[src/rtl/uart_rx.sv]
// uart_rx: 8N1 serial receiver feeding the host-to-core load path.
// Recovers one byte per good frame and emits it with a one-cycle strobe.
// A frame whose stop bit reads low raises a one-cycle framing-error pulse
// instead, and the receiver then waits for the line to return high before
// looking for the next start bit.
module uart_rx #(
    parameter int CLKS_PER_BIT = 868,
    parameter int CNT_W        = $clog2(CLKS_PER_BIT)
) (
    input  logic       clk,
    input  logic       rst,
    input  logic       rxd,
    output logic [7:0] rdata,
    output logic       rdata_valid,
    output logic       ferr,
    output logic       busy
);

    // Compare points for the bit-period counter: mid start bit and full bit.
    localparam logic [CNT_W-1:0] LP_HALF_LAST = CNT_W'(CLKS_PER_BIT / 2 - 1);
    localparam logic [CNT_W-1:0] LP_FULL_LAST = CNT_W'(CLKS_PER_BIT - 1);

    typedef enum logic [2:0] {
        IDLE,
        START,
        DATA,
        STOP,
        WAIT_HIGH
    } rxState_t;

    rxState_t         r_state;
    logic             r_rxdS1;
    logic             r_rxdS;
    logic [CNT_W-1:0] r_cnt;
    logic [2:0]       r_idx;
    logic [7:0]       r_shift;
    logic [7:0]       r_rdata;
    logic             r_rdataValid;
    logic             r_ferr;

    // Two-flop synchronizer; both flops reset high so reset never looks like a start edge.
    always_ff @(posedge clk) begin
        if (rst) begin
            r_rxdS1 <= 1'b1;
            r_rxdS  <= 1'b1;
        end else begin
            r_rxdS1 <= rxd;
            r_rxdS  <= r_rxdS1;
        end
    end

    // Frame FSM: finds the start bit, samples each bit at its centre and qualifies the stop bit.
    always_ff @(posedge clk) begin
        if (rst) begin
            r_state      <= IDLE;
            r_cnt        <= '0;
            r_idx        <= '0;
            r_shift      <= '0;
            r_rdata      <= '0;
            r_rdataValid <= 1'b0;
            r_ferr       <= 1'b0;
        end else begin
            r_rdataValid <= 1'b0;
            r_ferr       <= 1'b0;
            unique case (r_state)
                IDLE: begin
                    if (!r_rxdS) begin
                        r_state <= START;
                        r_cnt   <= '0;
                    end
                end
                START: begin
                    if (r_cnt == LP_HALF_LAST) begin
                        r_cnt <= '0;
                        r_idx <= '0;
                        if (!r_rxdS) begin
                            r_state <= DATA;
                        end else begin
                            r_state <= IDLE;
                        end
                    end else begin
                        r_cnt <= r_cnt + CNT_W'(1);
                    end
                end
                DATA: begin
                    if (r_cnt == LP_FULL_LAST) begin
                        r_cnt   <= '0;
                        r_shift <= {r_rxdS, r_shift[7:1]};
                        r_idx   <= r_idx + 3'd1;
                        if (r_idx == 3'd7) begin
                            r_state <= STOP;
                        end
                    end else begin
                        r_cnt <= r_cnt + CNT_W'(1);
                    end
                end
                STOP: begin
                    if (r_cnt == LP_FULL_LAST) begin
                        r_cnt <= '0;
                        if (r_rxdS) begin
                            r_rdata      <= r_shift;
                            r_rdataValid <= 1'b1;
                            r_state      <= IDLE;
                        end else begin
                            r_ferr  <= 1'b1;
                            r_state <= WAIT_HIGH;
                        end
                    end else begin
                        r_cnt <= r_cnt + CNT_W'(1);
                    end
                end
                WAIT_HIGH: begin
                    if (r_rxdS) begin
                        r_state <= IDLE;
                    end
                end
                default: begin
                    r_state <= IDLE;
                end
            endcase
        end
    end

    assign rdata       = r_rdata;
    assign rdata_valid = r_rdataValid;
    assign ferr        = r_ferr;
    assign busy        = (r_state != IDLE);

endmodule

[config.mk]
export PLATFORM = asap7
export DESIGN_NAME = uart_rx
export DESIGN_NICKNAME = d
export VERILOG_FILES = /design/src/rtl/uart_rx.sv
export SDC_FILE = /design/constraint.sdc
export NUM_CORES = 1
export LEC_CHECK = 0
export BUFFER_PORTS_ARGS = -buffer_cell BUFx2_ASAP7_75t_R
export CORE_ASPECT_RATIO = 2
export CORE_MARGIN = 1.5
export CORE_UTILIZATION = 59
export CORNER = BC
export CTS_CLUSTER_SIZE = 25
export DETAILED_ROUTE_END_ITERATION = 12
export PLACE_DENSITY = 0.8
export SYNTH_ARGS = -nofsm -noshare
export SYNTH_HDL_FRONTEND = slang
export SYNTH_SLANG_ARGS = --single-unit
[constraint.sdc]
# times in ps, capacitances in fF
create_clock -name clk -period 250 [get_ports clk]
set_input_delay 25 -clock clk [delete_from_list [all_inputs] [get_ports clk]]
set_output_delay 25 -clock clk [all_outputs]
set_load 5 [all_outputs]
* Word-level counts from Yosys, hierarchy flattened
Index checks and enable logic that the tools add are counted.
** Cells by class
- Add/subtract/negate cells :: 2
- $mul :: 0
- Div/mod/pow operators :: 0
- Order comparisons :: 0
- Equal/unequal tests :: 13
- Shift operators :: 0
- Mux-type cells :: 18
- Bitwise operators :: 2
- Reduce and logical (&&, ||, !) cells :: 11
** Operators by type and width (count)
- $mux 10 :: 3
- $pmux 10 s3 :: 1
- $mux 3 :: 9
- $pmux 3 s5 :: 1
- $ne 2x2->1 const B :: 6
- $add 10x1->10 const B :: 1
- $eq 10x10->1 const B :: 1
- $eq 10x9->1 const B :: 1
- $eq 3x2->1 const B :: 2
- $eq 3x3->1 const B :: 2
- $pmux 3 s2 :: 1
- $reduce_and 3->1 :: 2
- $reduce_and 6->1 :: 1
- $reduce_bool 3->1 :: 2
- $reduce_and 2->1 :: 2
- $add 3x1->3 const B :: 1
- $eq 3x1->1 const B :: 1
- $logic_not 3->1 :: 1
- $reduce_or 3->1 :: 1
- $mux 1 :: 2
- $mux 2 :: 1
- $not 1->1 :: 2
- $reduce_bool 2->1 :: 1
- $reduce_or 2->1 :: 1
** Word-level totals
- Register bits after elaboration :: 36
- Bits in latches :: 0
- Memory bits (writable) :: 0
- ROM bits :: 0
- Output and inout port bits :: 11
- Logic and storage cells :: 55
- Memories kept :: 0

* Logic depth before layout (Yosys ltp)
Gate-level depths: netlist of the first run.
- Depth in word-level cells :: 4
- Gate-level depth with buffers :: 7

* Worst setup path before layout of the first run
OpenSTA, ideal clock, no wires.
- Path type :: register to register
- Start point :: register r_cnt[4]
- End point :: register r_idx[1]
- Data arrival time :: 174.0 ps
- Data required time :: 235.0 ps
- Path slack :: 61.0 ps
- Cell stages (with the launch flop) :: 7
- Period minus slack after synthesis :: 189.0 ps
- Path through :: DFFHQNx1 INVx2 OR5x1 BUFx6f OR4x1 XOR2x2 AND2x2
** On the way
- Word-level cells in the longest chain between the ends :: 3
** Ends and longest elaborated chain
- start: declaration :: line 34 : logic [CNT_W-1:0] r_cnt;
- start signal: assignment :: line 82 : r_cnt <= r_cnt + CNT_W'(1);
- start signal: assignment :: line 94 : r_cnt <= r_cnt + CNT_W'(1);
- start signal: assignment :: line 109 : r_cnt <= r_cnt + CNT_W'(1);
- $eq 10x10->1 / $eq 10x9->1 (equally long branches) :: line 86, 73
- $ne 2x2->1 (no line)
- $reduce_and 3->1 (no line) *
- end signal: assignment :: line 89 : r_idx <= r_idx + 3'd1;
- end: declaration :: line 35 : logic [2:0] r_idx;
Mark *: on every way between the ends. The rest lies on a longest branch, timed or not.
A chain may end at the register's enable or synchronous reset.

* Worst setup path after layout of the first run
- Start point :: register r_cnt[2]
- End point :: register r_idx[0]
Same word-level chain as after synthesis.

==> results of run 1 <==
## tightest hold or removal path, stage by stage
cell     delay [ps]
BUFx2            10
BUFx2            17
AOI21x1           7
## worst paths after layout
kind	from	to	slack [ps]
worst max-delay path	r_cnt[2]	r_idx[0]	32
worst min-delay path	rst	r_state[0]	8
worst max register to register	r_cnt[2]	r_idx[0]	32
worst min register to register	r_rxdS1	r_rxdS	32
## what timing repair did
action	CTS	global route
hold endpoints to repair	2	0
setup buffers	0	0
resized for setup	0	0
hold buffers	2	0
## state kept, by name (all words and copies together) (netlist names)
signal and flops:
r_cnt 10, r_shift 8, rdata 8, r_idx 3, r_state 3, ferr 1, r_rxdS 1, r_rxdS1 1
rdata_valid 1
## synthesized netlist by cell type (all sizes together)
| library cell | count | area share |
|---|---|---|
| AND2 | 9 | 0.042 |
| AND3 | 8 | 0.031 |
| AO21 | 3 | 0.010 |
| AO211 | 1 | 0.0091 |
| AO31 | 1 | 0.0091 |
| AOI21 | 1 | 0.0046 |
| AOI211 | 1 | 0.0068 |
| BUF | 8 | 0.036 |
| DFFHQN | 36 | 0.41 |
| INV | 30 | 0.053 |
| NAND2 | 25 | 0.085 |
| NOR2 | 4 | 0.014 |
| NOR3 | 3 | 0.029 |
| OA21 | 6 | 0.024 |
| OA211 | 17 | 0.077 |
| OA31 | 2 | 0.017 |
| OAI21 | 5 | 0.023 |
| OR2 | 6 | 0.020 |
| OR3 | 5 | 0.017 |
| OR4 | 6 | 0.024 |
| OR5 | 3 | 0.014 |
| XNOR2 | 3 | 0.019 |
| XOR2 | 4 | 0.025 |
## cell families (layout without fill, tap and decap cells)
kind of cell / after synthesis / after routing
compound gates: 37 / 37
flops: 36 / 36
xor+xnor: 7 / 7
buf+inv: 38 / 54
simple gates: 69 / 69
## power by group
group          total [mW]  switching [mW]  internal [mW]
clock               0.135          0.0736         0.0613
combinational       0.138          0.0738         0.0638
sequential          0.246          0.0147          0.231
total               0.519           0.162          0.356
## final cells by class
cell class	count	area [um^2]
clock buffer	7	0.671
inverter	30	1.36
fill	242	14.0
multi-input combinational	113	12.8
tap	68	1.98
timing repair buffer	16	1.18
sequential	36	10.5
clock inverter	1	0.0729
## routing by layer
| layer | global-route usage | share of wire | routed length [um] |
|---|---|---|---|
| M2 | 0.0796 | 0.30 | 120 |
| M3 | 0.138 | 0.62 | 244 |
| M4 | 0.0136 | 0.051 | 20 |
| M5 | 0.0199 | 0.025 | 10 |
| M6 | 0 | 0 | 0 |
| M7 | 0 | 0 | 0 |
## per-stage QoR
| step | hold WS (ps) | cell area (um^2) | setup slack (ps) | power, mW |
|---|---|---|---|---|
| after floorplan | 19.7 | 25.6 | 61.0 | 0.377 |
| after global placement | 31.0 | 27.7 | 36.1 | 0.389 |
| after detailed placement | 31.6 | 27.7 | 31.5 | 0.391 |
| after CTS | 7.69 | 28.6 | 33.2 | 0.519 |
| after global routing | 6.74 | 28.6 | 26.5 | 0.530 |
| final | 8.20 | 28.6 | 32.0 | 0.519 |
==> results_dict.tcl, run 1 <==
set metrics [dict create \
    synthesis.area_um2 25.6 \
    crit_type "flop to flop" \
    period_needed_ps 218 \
    leakage_nw 17.9 \
    status "complete, no violations" \
    cts.path.max_buffers 2 \
    core-area_um2 42.6 \
    hold_depth 3 \
    ys_types 30 \
    dr.first_iter.drc_count 23 \
    synth_compound_area_frac 0.181 \
    slew_viol_final 0 \
    drt.antenna.violating_nets 0 \
    area_growth_pct 11.6 \
    drc_errors 0 \
    wire_per_inst_um 1.45 \
    synth_nets 190 \
    grt_max_degree 21 \
    clk_latency_ps 38 \
    hold_class "input port to flop" \
    yosys_warnings 1 \
    yosys.area_share.xor_xnor 0.0438 \
    crit_fanout 9 \
    layout.cells.non_filler 271 \
    crit_arrival_ps 249 \
    critPathBufInv 1 \
    synth-simple-area-share 0.276 \
    routabilityCongestion 0.548 \
    drv_cap 0 \
    start_util 0.601 \
    clock_skew_ps 3.07 \
    grt_util_all_layers 0.0533 \
    n_antenna_cell 0 \
    die_w_um 7.66 \
    mostFrequentLayoutCells "DFFHQNx1 (36), INVx1 (27), NAND2x1 (25)" \
    wl_um 394 \
    hold_viol 0 \
    die_h_um 12.3 \
    drive_gt1_frac 0.414 \
    tritoncts "done" \
    powerDensity_mw_per_mm2 18100 \
    die_area_um2 94.3 \
    portBuffers 13 \
    crit_family "simple AND/OR/NAND/NOR gates" \
    slowest_stage "OR5x1" \
    final_common_cell "DFFHQNx1" \
    utilization 0.671 \
    std_cell_rows 34 \
    tightest_slew_ps 76.6 \
    io_pins 14 \
    tns_ps 0 \
    cts-root-buf "BUFx2" \
    synth_comb_area_leader "simple AND/OR/NAND/NOR gates" \
    max_slew_margin 0.760 \
    period_share 0.872 \
    grt-ovfl-total 0 \
    rsz0062_at_grt "false" \
    setup_viol 0 \
    dr.pass1.iters 3 \
    cts_buffers 5 \
    cpPeakStageDelay_ps 63 \
    syn_avg_cell_area_um2 0.137 \
    cp.required_ps 281 \
    reg2regPathDepth 5 \
    via_count 1529 \
    ys_ff_latch 36 \
    grt_pass1_wl_um 646 \
    critPathCaptureType "flop" \
    cts.sink_count 36 \
    max_freq_mhz 4590 \
    worstPathCellList "INVx2 > OR5x1 > OR3x1 > NAND2x1 > AND3x2" \
    grt_pass1_vias 1538 \
    viasPerCell 5.64 \
    hpwlAfterDp_um 315 \
    h-tree-depth 2 \
    ys_seq_area_frac 0.410 \
    clk_pin_slew_worst_paths_ps 25 \
    nNetsFinal 205 \
    syn_inst 187 \
    synthAdderAreaFrac 0 \
    start_kind "flop" \
    dp.cells 261 \
    peakVddDrop_uv 6960 \
    critical_path_depth 5 \
]
No activity file was read; power rests on OpenSTA's default activity.
==> run 2: changes to the inputs <==
- ABC_AREA: default -> 1
- CORE_UTILIZATION: 59 -> 60
- PLACE_DENSITY: 0.8 -> 0.81
==> run 2 against run 1 <==
Net effect:
- critical path type unchanged
- clock power is 4% lower
- global-route usage up 0.14 points
- cell count rose by 17%
- synthesized area increased by 21%
- largest power group unchanged
==> results_dict.tcl, run 2 <==
set metrics [dict create \
    hold_depth 2 \
    hold_viol 0 \
    status "complete, no violations" \
    whs_ps 10.1 \
    period_share 0.829 \
    postCtsSetupBuffers 0 \
    setup_viol 0 \
    dp_slack_ps 47.4 \
    peakVddDrop_uv 5830 \
    hold_class "input port to flop" \
    yosys-top-cells-area "DFFHQNx1 (34%), NOR2x1 (7.6%), AOI21x1 (7.2%)" \
    post_cts_resized 0 \
    crit_fanout 20 \
    worstSetupStartpoint "r_cnt[0]" \
    timing.rr.start "r_cnt[0]" \
    ys_types 30 \
    routabilityCongestion 0.513 \
    grt_max_degree 21 \
    die_h_um 13.2 \
    drv_cap 0 \
    wire_per_inst_um 1.39 \
    portBuffers 13 \
    netlist.area_leader.share 0.339 \
    setup_ws_ps 42.6 \
    cts.sink_count 36 \
    synth_flop_cell "DFFHQNx1" \
    crit_arrival_ps 234 \
    std_cell_rows 37 \
    cts.path.max_buffers 2 \
    crit_top_cell "NOR2x2" \
    drc_errors 0 \
    area_growth_pct 9.05 \
    hpwlAfterDp_um 365 \
    clk_latency_ps 38 \
    yosysTopAreaCell "DFFHQNx1" \
    synth_nets 233 \
    syn_inst 230 \
    post-synth-top-count-cell "INVx1" \
    clk_pin_slew_worst_paths_ps 23 \
    grt_pass1_wl_um 762 \
    p_total_mw 0.441 \
    rsz0062_at_grt "false" \
    final_common_cell "INVx1" \
    place_area_um2 33.0 \
    nFillCells 274 \
    reg2regPathDepth 6 \
    powerDensity_mw_per_mm2 13100 \
    io_pins 14 \
    cpPeakStageDelay_ps 55 \
    routed-wl-m4_um 12 \
    slew_viol_final 0 \
    ys_async_sr_fraction 0 \
    tns_ps 0 \
    slowest_stage "DFFHQNx1" \
    leakage_nw 18.2 \
    max_freq_mhz 4820 \
    syn_avg_cell_area_um2 0.135 \
    grt_util_all_layers 0.0547 \
    yosys_warnings 1 \
    n_antenna_cell 0 \
    core-area_um2 50.2 \
    drt.antenna.violating_nets 0 \
    dr_wl_m3_um 279 \
    cts_buffers 5 \
    h-tree-depth 2 \
    clock_skew_ps 2.62 \
    worstPathCellList "NOR2x2 > NAND3x2 > NOR2x2 > NAND2x2 > NOR2x1 > AOI211x1" \
    nNetsFinal 246 \
    fin_area_um2 33.7 \
    dr.first_iter.drc_count 31 \
    wl_um 440 \
    hold_path_startpoint "rst" \
    viasPerCell 5.36 \
    ys_ff_latch 36 \
    ys_top_cells_by_count "INVx1 (38), DFFHQNx1 (36), NOR2x1 (27)" \
    max_slew_margin 0.739 \
    die_area_um2 106 \
    tritoncts "done" \
    mostFrequentLayoutCells "INVx1 (38), DFFHQNx1 (36), NOR2x1 (27)" \
    via_count 1698 \
    grt-ovfl-total 0 \
    period_needed_ps 207 \
    start_kind "flop" \
    start_util 0.617 \
    grt_pass1_vias 1777 \
    tightest_slew_ps 83.7 \
    crit_type "flop to flop" \
    cp.required_ps 276 \
    largest_register "r_cnt" \
    critPathCaptureType "flop" \
    largest_reg_flops 10 \
    drive_gt1_frac 0.259 \
    synthesis.area_um2 30.9 \
    cts-root-buf "BUFx2" \
    die_w_um 8.08 \
    ys_seq_area_frac 0.339 \
    dr.pass1.iters 2 \
    wl_m2_um 136 \
]
-- run 2: per-stage QoR --
stage | cells | util
6_report | 317 | 0.672
5_1_grt | 317 | 0.672
4_1_cts | 317 | 0.672
3_5_place_dp | 309 | 0.658
3_3_place_gp | 309 | 0.658
2_1_floorplan | 230 | -
-- run 2: layout make-up --
class / instances / area [um^2] / share of cell area
well taps: 74 / 2.16 / 0.0640
inverters: 42 / 1.92 / 0.0570
multi-input cells: 142 / 17.3 / 0.513
clock buffers: 7 / 0.671 / 0.0199
repair buffers: 16 / 1.20 / 0.0354
flip-flops and latches: 36 / 10.5 / 0.311
-- run 2: worst max-delay path: cells and delay by family (launching register included) --
family | cells | cell delay [ps]
flip-flops | 1 | 55
AND/OR/NAND/NOR | 5 | 121
AO/OA/AOI/OAI | 1 | 14
-- run 2: path summary, 6_finish.rpt --
path | endpoint | slack (ps)
worst max register to register | r_shift[5] | 43
worst min register to register | r_rxdS | 31
worst max-delay path | r_shift[5] | 43
worst min-delay path | r_idx[1] | 10
-- run 2: logic make-up after synthesis --
logic type                count (synthesis)  share of synthesized area
xor gates and xnor gates                  4                     0.0207
and+or+nand+nor                          91                      0.352
buffers and inverters                    52                      0.102
DFF                                      36                      0.339
AOI/OAI and AO/OA                        47                      0.187
-- run 2: layer usage --
metal | up-vias | share of wire | GRT usage
M6 | 0 | 0 | 0
M5 | 0 | 0.027 | 0.0213
M3 | 37 | 0.63 | 0.137
M7 | - | 0 | 0
M1 | 736 | - | -
M4 | 14 | 0.027 | 0.0118
M2 | 911 | 0.31 | 0.0892
-- run 2: where the power goes --
part / internal, mW / switching (mW)
registers: 0.222 / 0.00715
logic: 0.0256 / 0.0569
clock network: 0.0590 / 0.0705
-- run 2: what timing repair did --
action                                  CTS  global route
hold buffers                              1             0
endpoints found under the hold margin     1             0
endpoints found under the setup margin    0             0
==> run 3: changes to the inputs <==
- CORE_UTILIZATION: 60 -> 55
- PLACE_DENSITY: 0.81 -> 0.78
- clock period: 250 -> 180 ps (I/O delays scaled with it)
==> run 3 against run 2 <==
Net effect:
- die area increased by 6.3%
- clock-buffer cell count unchanged
- critical path depth increased by 1
- combinational power increased by 77%
- cell count increased by 11%
- hold slack got worse by 7.7 ps
- maximum frequency increased by 19%
- setup slack got worse by 37 ps
- largest power group unchanged
==> results_dict.tcl, run 3 (synthesis gave the netlist of run 2 again) <==
set metrics [dict create \
    worstPathCellList "INVx4 > NOR3x2 > NOR2x2 > INVx2 > NOR2x2 > XOR2x2 > NOR2x2" \
    internal_power_mw 0.435 \
    final_common_cell "INVx1" \
    die_area_um2 113 \
    whs_ps 2.43 \
    crit_arrival_ps 206 \
    p_sw_mw 0.201 \
    power.share.sequential 0.500 \
    worstSetupStartpoint "r_state[2]" \
    fin_area_um2 37.0 \
    start_util 0.576 \
    hold_viol 0 \
    largest_reg_flops 10 \
    drive_gt1_frac 0.362 \
    h-tree-depth 2 \
    largest_register "r_cnt" \
    crit_family "simple AND/OR/NAND/NOR gates" \
    cts.path.max_buffers 2 \
    drv_cap 0 \
    place_area_um2 35.3 \
    cpPeakStageDelay_ps 55 \
    dr.first_iter.drc_count 32 \
    grt_pass1_wl_um 833 \
    tightest_slew_ps 50.1 \
    grt_util_all_layers 0.0590 \
    period_needed_ps 175 \
    powerDensity_mw_per_mm2 17200 \
    die_w_um 8.30 \
    dr.pass1.iters 3 \
    r2r_setup_slack_ps 5 \
    period_share 0.971 \
    hold_depth 3 \
    wire_per_inst_um 1.41 \
    die_h_um 13.6 \
    peakVddDrop_uv 7500 \
    critPathBufInv 2 \
    cts-root-buf "BUFx2" \
    slew_viol_final 0 \
    clk_latency_ps 40 \
    regArea_um2 10.5 \
    tns_ps 0 \
    clock_skew_ps 3.18 \
    hold_class "input port to flop" \
    leakage_nw 23.0 \
    crit_fanout 7 \
    std_cell_rows 38 \
    cts_buffers 5 \
    n_antenna_cell 0 \
    drt.antenna.violating_nets 0 \
    hold_path_end "r_rxdS1" \
    combPwrFrac 0.230 \
    critPathCaptureType "flop" \
    start_kind "flop" \
    viasPerCell 5.29 \
    tritoncts "done" \
    swShare 0.316 \
    portBuffers 13 \
    drc_errors 0 \
    multi_input_area_um2 17.3 \
    clk_pin_slew_worst_paths_ps 24 \
    crit_type "flop to flop" \
    hold_path_startpoint "rxd" \
    grt_max_degree 16 \
    max_freq_mhz 5720 \
    max_slew_margin 0.843 \
    p_clk_frac 0.270 \
    reg2reg_to "r_cnt[7]" \
    via_count 1863 \
    cts.sink_count 36 \
    status "complete, no violations" \
    crit_top_cell "NOR2x2" \
    reg2regPathDepth 7 \
    grt-ovfl-total 0 \
    grt_pass1_vias 1865 \
    routabilityCongestion 0.536 \
    io_pins 14 \
    nFillCells 315 \
    slowest_stage "DFFHQNx2" \
    core-area_um2 53.7 \
    wl_um 497 \
    setup_viol 0 \
    mostFrequentLayoutCells "INVx1 (37), DFFHQNx1 (33), NOR2x1 (27), BUFx3 (27), BUFx2 (20)" \
    hpwlAfterDp_um 411 \
    area_growth_pct 19.6 \
    nNetsFinal 278 \
    timing.rr.start "r_state[2]" \
    cp.required_ps 211 \
]
## run 3: tightest hold or removal path, delay by kind of cell
family,cells,cell delay (ps)
buf+inv,2,22
simple gates,1,15
## run 3: layout make-up
class | count | share of cell area
Clock inverter | 1 | 0.00197
Multi-Input combinational cell | 142 | 0.467
Timing Repair Buffer | 48 | 0.117
Clock buffer | 7 | 0.0162
Tap cell | 76 | 0.0599
Sequential cell | 36 | 0.285
Inverter | 42 | 0.0528
## run 3: what timing repair did
| action | 4_1_cts | 5_1_grt |
|---|---|---|
| resized for setup | 0 | 4 |
| setup endpoints to repair | 1 | 18 |
| pin swaps | 0 | 1 |
| hold endpoints to repair | 2 | 0 |
| hold buffers | 2 | 0 |
| setup buffers | 1 | 7 |
## run 3: how the worst max path moves through the flow
stage,slack [ps],end,cells after the start
2_1_floorplan,0.7,rdata[5],7
3_3_place_gp,3,rdata[6],6
3_5_place_dp,-0.2,r_cnt[7],7
4_1_cts,0.3,r_shift[5],7
5_1_grt,-2,r_shift[3],7
6_report,5,r_cnt[7],7
## run 3: metal layers
metal,wire length (um),part of all wire,up-vias,GRT usage
M5,18,0.036,0,0.0232
M3,316,0.64,45,0.149
M2,143,0.29,999,0.0886
M1,-,-,801,-
M4,19,0.038,18,0.0195
M6,0,0,0,0
M7,0,0,-,0
## run 3: through the flow
stage	setup WS, ps	total power, mW	utilization	cells
after floorplan	0.701	0.438	-	230
after global placement	2.96	0.470	0.657	334
after detailed placement	-0.191	0.471	0.657	334
after CTS	0.285	0.635	0.674	345
after global routing	-1.99	0.653	0.689	352
final	5.21	0.636	0.689	352
## run 3: power groups by stage
stage	Sequential [mW]	Clock, mW	Combinational (mW)
final	0.318	0.172	0.146
after detailed placement	0.330	0	0.141
after floorplan	0.330	0	0.108
after global placement	0.329	0	0.140
after global routing	0.318	0.183	0.152
after CTS	0.317	0.175	0.143
